**config.mk**
```make
export PLATFORM = asap7
export DESIGN_NAME = threshold_gather
export DESIGN_NICKNAME = d
export VERILOG_FILES = /design/src/rtl/threshold_gather.sv
export SDC_FILE = /design/constraint.sdc
export NUM_CORES = 1
export LEC_CHECK = 0
export BUFFER_PORTS_ARGS = -buffer_cell BUFx2_ASAP7_75t_R
export CORE_MARGIN = 3
export CORE_UTILIZATION = 52
export CORNER = TC
export CTS_CLUSTER_DIAMETER = 5
export DETAILED_ROUTE_END_ITERATION = 8
export PLACE_DENSITY = 0.77
export SLEW_MARGIN = 20
export SYNTH_ARGS = -nofsm -noshare
export SYNTH_HDL_FRONTEND = slang
export SYNTH_SLANG_ARGS = --single-unit
```
**constraint.sdc**
```tcl
# times in ps, capacitances in fF
create_clock -name clk -period 280 [get_ports clk]
set_input_delay 0 -clock clk [delete_from_list [all_inputs] [get_ports clk]]
set_output_delay 0 -clock clk [all_outputs]
set_load 0.5 [all_outputs]
```
**src/rtl/threshold_gather.sv**
```systemverilog
// Binarises a grayscale pixel stream against a frame-latched threshold and gathers 4 results per output group.
// Optional foreground counter enabled by defining FG_COUNT_EN.
module threshold_gather #(
  parameter int unsigned PIX_W        = 8,
  parameter int unsigned FRAME_PIXELS = 1024,
  parameter int unsigned CNT_W        = 16
) (
  input  logic             clk,
  input  logic             reset_n,
  input  logic             start,
  input  logic [PIX_W-1:0] threshold,
  input  logic             s_valid,
  output logic             s_ready,
  input  logic [PIX_W-1:0] s_pixel,
  output logic             m_valid,
  input  logic             m_ready,
  output logic             pixel_out_0,
  output logic             pixel_out_1,
  output logic             pixel_out_2,
  output logic             pixel_out_3,
  output logic             m_last,
  output logic             busy,
`ifdef FG_COUNT_EN
  output logic             done,
  output logic [CNT_W-1:0] fg_count
`else
  output logic             done
`endif
);

  typedef enum logic [1:0] {IDLE, RUN, DRAIN, DONE} state_t;

  state_t           state_q, state_d;
  logic [1:0]       lane_q, lane_d;
  logic [CNT_W-1:0] pix_cnt_q, pix_cnt_d;
  logic [PIX_W-1:0] thr_q, thr_d;
  logic [2:0]       gather_q, gather_d;
  logic [3:0]       pix_out_q, pix_out_d;
  logic             m_valid_q, m_valid_d;
  logic             m_last_q, m_last_d;
  logic             busy_q, busy_d;
  logic             done_q, done_d;
  logic             accept, xfer, result, last_pix;

  // Only lane 3 can stall: lanes 0-2 land in the gather register, lane 3 needs the output slot.
  assign s_ready  = (state_q == RUN) && ((lane_q != 2'd3) || !m_valid_q || m_ready);
  assign accept   = s_valid && s_ready;
  assign xfer     = m_valid_q && m_ready;
  assign result   = (s_pixel >= thr_q);
  assign last_pix = (pix_cnt_q == CNT_W'(FRAME_PIXELS - 1));

  always_comb begin
    state_d   = state_q;
    lane_d    = lane_q;
    pix_cnt_d = pix_cnt_q;
    thr_d     = thr_q;
    gather_d  = gather_q;
    pix_out_d = pix_out_q;
    m_valid_d = m_valid_q;
    m_last_d  = m_last_q;
    done_d    = (state_q == DONE);

    case (state_q)
      IDLE: begin
        if (start) begin
          thr_d     = threshold;
          lane_d    = '0;
          pix_cnt_d = '0;
          state_d   = RUN;
        end
      end
      RUN: begin
        if (accept) begin
          case (lane_q)
            2'd0:    gather_d[0] = result;
            2'd1:    gather_d[1] = result;
            2'd2:    gather_d[2] = result;
            default: ;
          endcase
          lane_d    = lane_q + 2'd1;
          pix_cnt_d = pix_cnt_q + CNT_W'(1);
          if (last_pix) state_d = DRAIN;
        end
      end
      DRAIN: begin
        if (xfer && m_last_q) state_d = DONE;
      end
      default: state_d = IDLE;
    endcase

    // A lane-3 load takes priority over a plain drain so back-to-back groups keep m_valid high.
    if (accept && (lane_q == 2'd3)) begin
      m_valid_d = 1'b1;
      pix_out_d = {result, gather_q};
      m_last_d  = last_pix;
    end else if (xfer) begin
      m_valid_d = 1'b0;
      m_last_d  = 1'b0;
    end

    busy_d = (state_d == RUN) || (state_d == DRAIN);
  end

  always_ff @(posedge clk or negedge reset_n) begin
    if (!reset_n) begin
      state_q   <= IDLE;
      lane_q    <= '0;
      pix_cnt_q <= '0;
      thr_q     <= '0;
      gather_q  <= '0;
      pix_out_q <= '0;
      m_valid_q <= 1'b0;
      m_last_q  <= 1'b0;
      busy_q    <= 1'b0;
      done_q    <= 1'b0;
    end else begin
      state_q   <= state_d;
      lane_q    <= lane_d;
      pix_cnt_q <= pix_cnt_d;
      thr_q     <= thr_d;
      gather_q  <= gather_d;
      pix_out_q <= pix_out_d;
      m_valid_q <= m_valid_d;
      m_last_q  <= m_last_d;
      busy_q    <= busy_d;
      done_q    <= done_d;
    end
  end

  assign m_valid     = m_valid_q;
  assign m_last      = m_last_q;
  assign busy        = busy_q;
  assign done        = done_q;
  assign pixel_out_0 = pix_out_q[0];
  assign pixel_out_1 = pix_out_q[1];
  assign pixel_out_2 = pix_out_q[2];
  assign pixel_out_3 = pix_out_q[3];

`ifdef FG_COUNT_EN
  logic [CNT_W-1:0] fg_count_q, fg_count_d;

  always_comb begin
    fg_count_d = fg_count_q;
    if ((state_q == IDLE) && start) fg_count_d = '0;
    else if ((state_q == RUN) && accept && result) fg_count_d = fg_count_q + CNT_W'(1);
  end

  always_ff @(posedge clk or negedge reset_n) begin
    if (!reset_n) fg_count_q <= '0;
    else          fg_count_q <= fg_count_d;
  end

  assign fg_count = fg_count_q;
`endif

endmodule

```
==> qor_table.md <==
| Quantity | Reported | Unit |
| --- | --- | --- |
| Switching portion of total power | 0.322 | - |
| Signal arrival time at the worst endpoint | 308 | ps |
| P per Cell Area | 15400 | nW/um2 |
| Clock sink count | 39 | - |
| Leakage power figure | 28.1 | nW |
| Site Rows | 27 | - |
| Commonest cells in the netlist | 39 x DFFASRHQNx1, 26 x AO21x1, 18 x INVx1, 18 x NOR2x1, 10 x AND2x2 | - |
| Vias in the first global route | 2107 | - |
| Design area | 39.1 | um2 |
| Post-DR wirelength/cell | 1.56 | um |
| Max-slew headroom | 0.452 | - |
| Detailed-route via count | 2180 | - |
| Final worst path period need | 271 | ps |
| Weighted congestion reported at the end of routability-driven placement | 0.538 | - |
| Drt total wl | 572 | um |
| Max Clock Freq | 3690 | MHz |
| Area added between synthesis and finish | 29.8 | % |
| Most frequent cell after synthesis | DFFASRHQNx1 | - |
| Setup repair after global routing missed its margin | no | - |
| Drt first pass iters | 2 | - |
| Number of fill cells | 295 | - |
| Critical path capture point | pix_cnt_q[2] | - |
| Cell with the largest stage delay on the worst path | DFFASRHQNx1 | - |
| Net switching power | 0.194 | mW |
| Status | finished, final reports clean | - |
| Worst setup slack for register-to-register paths | 9 | ps |
| Detail Placement HPWL | 407 | um |
| Proportion of power drawn by the clock network | 0.160 | - |
| Worst-path cell chain | INVx1 -> AND4x2 -> BUFx6f -> OAI21x1 -> XOR2x2 -> AND2x4 | - |
| Vertical extent of the die | 13.6 | um |
| Tcrit/Tclk final | 0.969 | - |
| FF-to-FF End | pix_cnt_q[2] | - |
| Area share of the largest cell type after synthesis | 0.491 | - |
| Cells after synthesis | 198 | - |
| Bufs and invs on worst path | 2 | - |
| Clock tree from TritonCTS | done | - |
| Worst R2R Start | state_q[0] | - |
| Worst-case clock buffer depth | 2 | - |
| Total Power Consumption | 0.602 | mW |
| Portion of total power attributed to combinational logic | 0.407 | - |
| Cell area after synthesis | 30.1 | um2 |
| GRT Total Usage | 0.0391 | - |
| Wire length of the first global-routing pass | 943 | um |
| Kind of end point of the critical path | flop | - |
| FFs w/ async S/R, synth | 1.00 | - |
| Kind of cell adding the most delay to the critical path | flip-flops | - |
| Class of the tightest hold or removal check | in2async | - |
| CTS H-Tree Depth | 2 | - |
| Placed instance count | 324 | - |
| Post-synthesis average cell area | 0.152 | um2 |
| Maximum capacitance violations | 0 | - |
| Setup TNS after final layout | 0 | ps |
| Distinct cell type count of the synthesized netlist | 35 | - |
| Pin count of the biggest net entering global routing | 40 | - |
| Most frequently used flop master after synthesis | DFFASRHQNx1 | - |
| Worst voltage drop across the vdd grid | 3.76 | mV |
| WP data required | 317 | ps |
| Worst R2R Path Depth | 6 | - |
| Startpoint Class | flop | - |
| Leading area contributor after synthesis | DFFASRHQNx1 | - |
| Placement-stage worst setup slack | -3.03 | ps |
| Final number of max-transition violations | 0 | - |
| Biggest cell delay along the critical path | 83 | ps |
| DRC violation count after routing | 0 | - |
| Number of nets in the final layout | 332 | - |
| Core Area | 55.1 | um2 |
| Pint | 0.408 | mW |
| Number of I/O pins | 30 | - |
| Clk slew on worst S/H paths | 33 | ps |
| Core utilization of the finished layout | 0.710 | - |
| Number of storage elements in the synthesis netlist | 39 | - |
| Via count normalized by instance count | 5.96 | - |
| Overall die area | 185 | um2 |
| Chip Width | 13.6 | um |
| Share of layout cells above drive strength 1 | 0.401 | - |
| Number of CTS-inserted buffers | 5 | - |
| Post-route non-filler standard cell count | 366 | - |
| DRT iter0 DRCs | 36 | - |
| Number of buffer cells added on primary ports | 29 | - |
| CP startpoint | state_q[0] | - |
| Clock latency reported for the late side of the worst-skew pair | 53 | ps |
| Total cell area at the placement stage | 35.6 | um2 |
| Final antenna diode count | 0 | - |
| Final count of negative-setup-slack endpoints | 0 | - |
| Worst-case clock skew | 4.65 | ps |
| Dominant cells by area after synthesis | DFFASRHQNx1 49%, AO21x1 7.5%, NOR2x1 5.2% | - |
| Sequential Area | 14.8 | um2 |
| Total grt overflow | 0 | - |
| Part of the Yosys area used for sequential elements | 0.491 | - |
| Library cell used as clock root buffer | BUFx2 | - |
| Worst hold slack across all endpoints | 0.427 | ps |
| Final worst setup slack | 8.76 | ps |
| Worst-path fanout max | 7 | - |
| Class of the most critical setup path | reg2reg | - |
| Initial cell density of the core | 0.547 | - |
| Tightest Pin Transition | 175 | ps |
| Detail Route Antenna Nets | 0 | - |
| Final hold violations | 0 | - |
| Part of the total power dissipated in sequential elements | 0.433 | - |
| Logic depth of the worst setup path including buffers | 6 | - |
| Warnings, synthesis | 1 | - |
| Multi-input gate area | 13.6 | um2 |
layout make-up:
| class | instances | area share |
|---|---|---|
| flip-flops and latches | 39 | 0.378 |
| clock buffers | 8 | 0.0201 |
| multi-input cells | 132 | 0.348 |
| tie cells | 39 | 0.0436 |
| repair buffers | 76 | 0.150 |
| inverters | 18 | 0.0201 |
| well taps | 54 | 0.0403 |
flip-flops by register name, summed over array words and instances, names as in the netlist:
| register | cells |
|---|---|
| lane_q | 2 |
| thr_q | 8 |
| m_valid | 1 |
| pix_out_q | 4 |
| busy | 1 |
| gather_q | 3 |
| m_last | 1 |
| done | 1 |
| state_q | 2 |
| pix_cnt_q | 16 |
worst register-to-register path: cells and delay by family (launching register included):
kind,cells,stage delay [ps]
AND/OR/NAND/NOR,2,64
flip-flops,1,83
buffers and inverters,2,47
XOR/XNOR,1,43
AO/OA/AOI/OAI,1,19
cell families after synthesis:
family,synth area share
AND/OR/NAND/NOR,0.212
AO/OA/AOI/OAI,0.191
flip-flops,0.491
buffers and inverters,0.0585
XOR/XNOR,0.0382
adder cells (fa/ha/maj),0.00871
other,0.00145
worst min-delay path by stage:
stage	endpoint	cells past startpoint
detailed placement	thr_q[0]	2
global placement	thr_q[2]	2
floorplan	busy	0
global route	m_valid	5
finish	done	3
CTS	busy	4
power groups by stage:
stage / Clock [mW] / Combinational, mW / Sequential, mW
6_report: 0.0963 / 0.245 / 0.260
5_1_grt: 0.104 / 0.258 / 0.264
4_1_cts: 0.0976 / 0.245 / 0.261
3_5_place_dp: 0 / 0.228 / 0.266
3_3_place_gp: 0 / 0.225 / 0.265
2_1_floorplan: 0 / 0.163 / 0.273
per-layer routing:
metal | track usage | wire, um | up-vias
M1 | - | - | 862
M2 | 0.0797 | 206 | 1196
M3 | 0.0703 | 257 | 96
M4 | 0.0162 | 57 | 26
M5 | 0.0268 | 51 | 0
M6 | 0 | 0 | 0
M7 | 0 | 0 | -
cell usage in the layout (no fill, tap or decap), drive strengths merged, types with 5 or more instances in the layout:
master / n
BUF: 84
DFFASRHQN: 39
TIEHI: 39
AO21: 26
INV: 18
NOR2: 18
AND2: 11
OA21: 9
AND3: 9
OAI21: 8
NAND2: 6
OR3: 6
OR4: 5
AND4: 5
timing repair:
action                     4_1_cts  5_1_grt
setup buffers                    3        0
cloned                           0        0
resized for setup                1        2
hold endpoints to repair        52        1
pin swaps                        1        1
hold buffers                    30        1
setup endpoints to repair        4        5
Note: power is estimated with default switching activity, not from simulation.
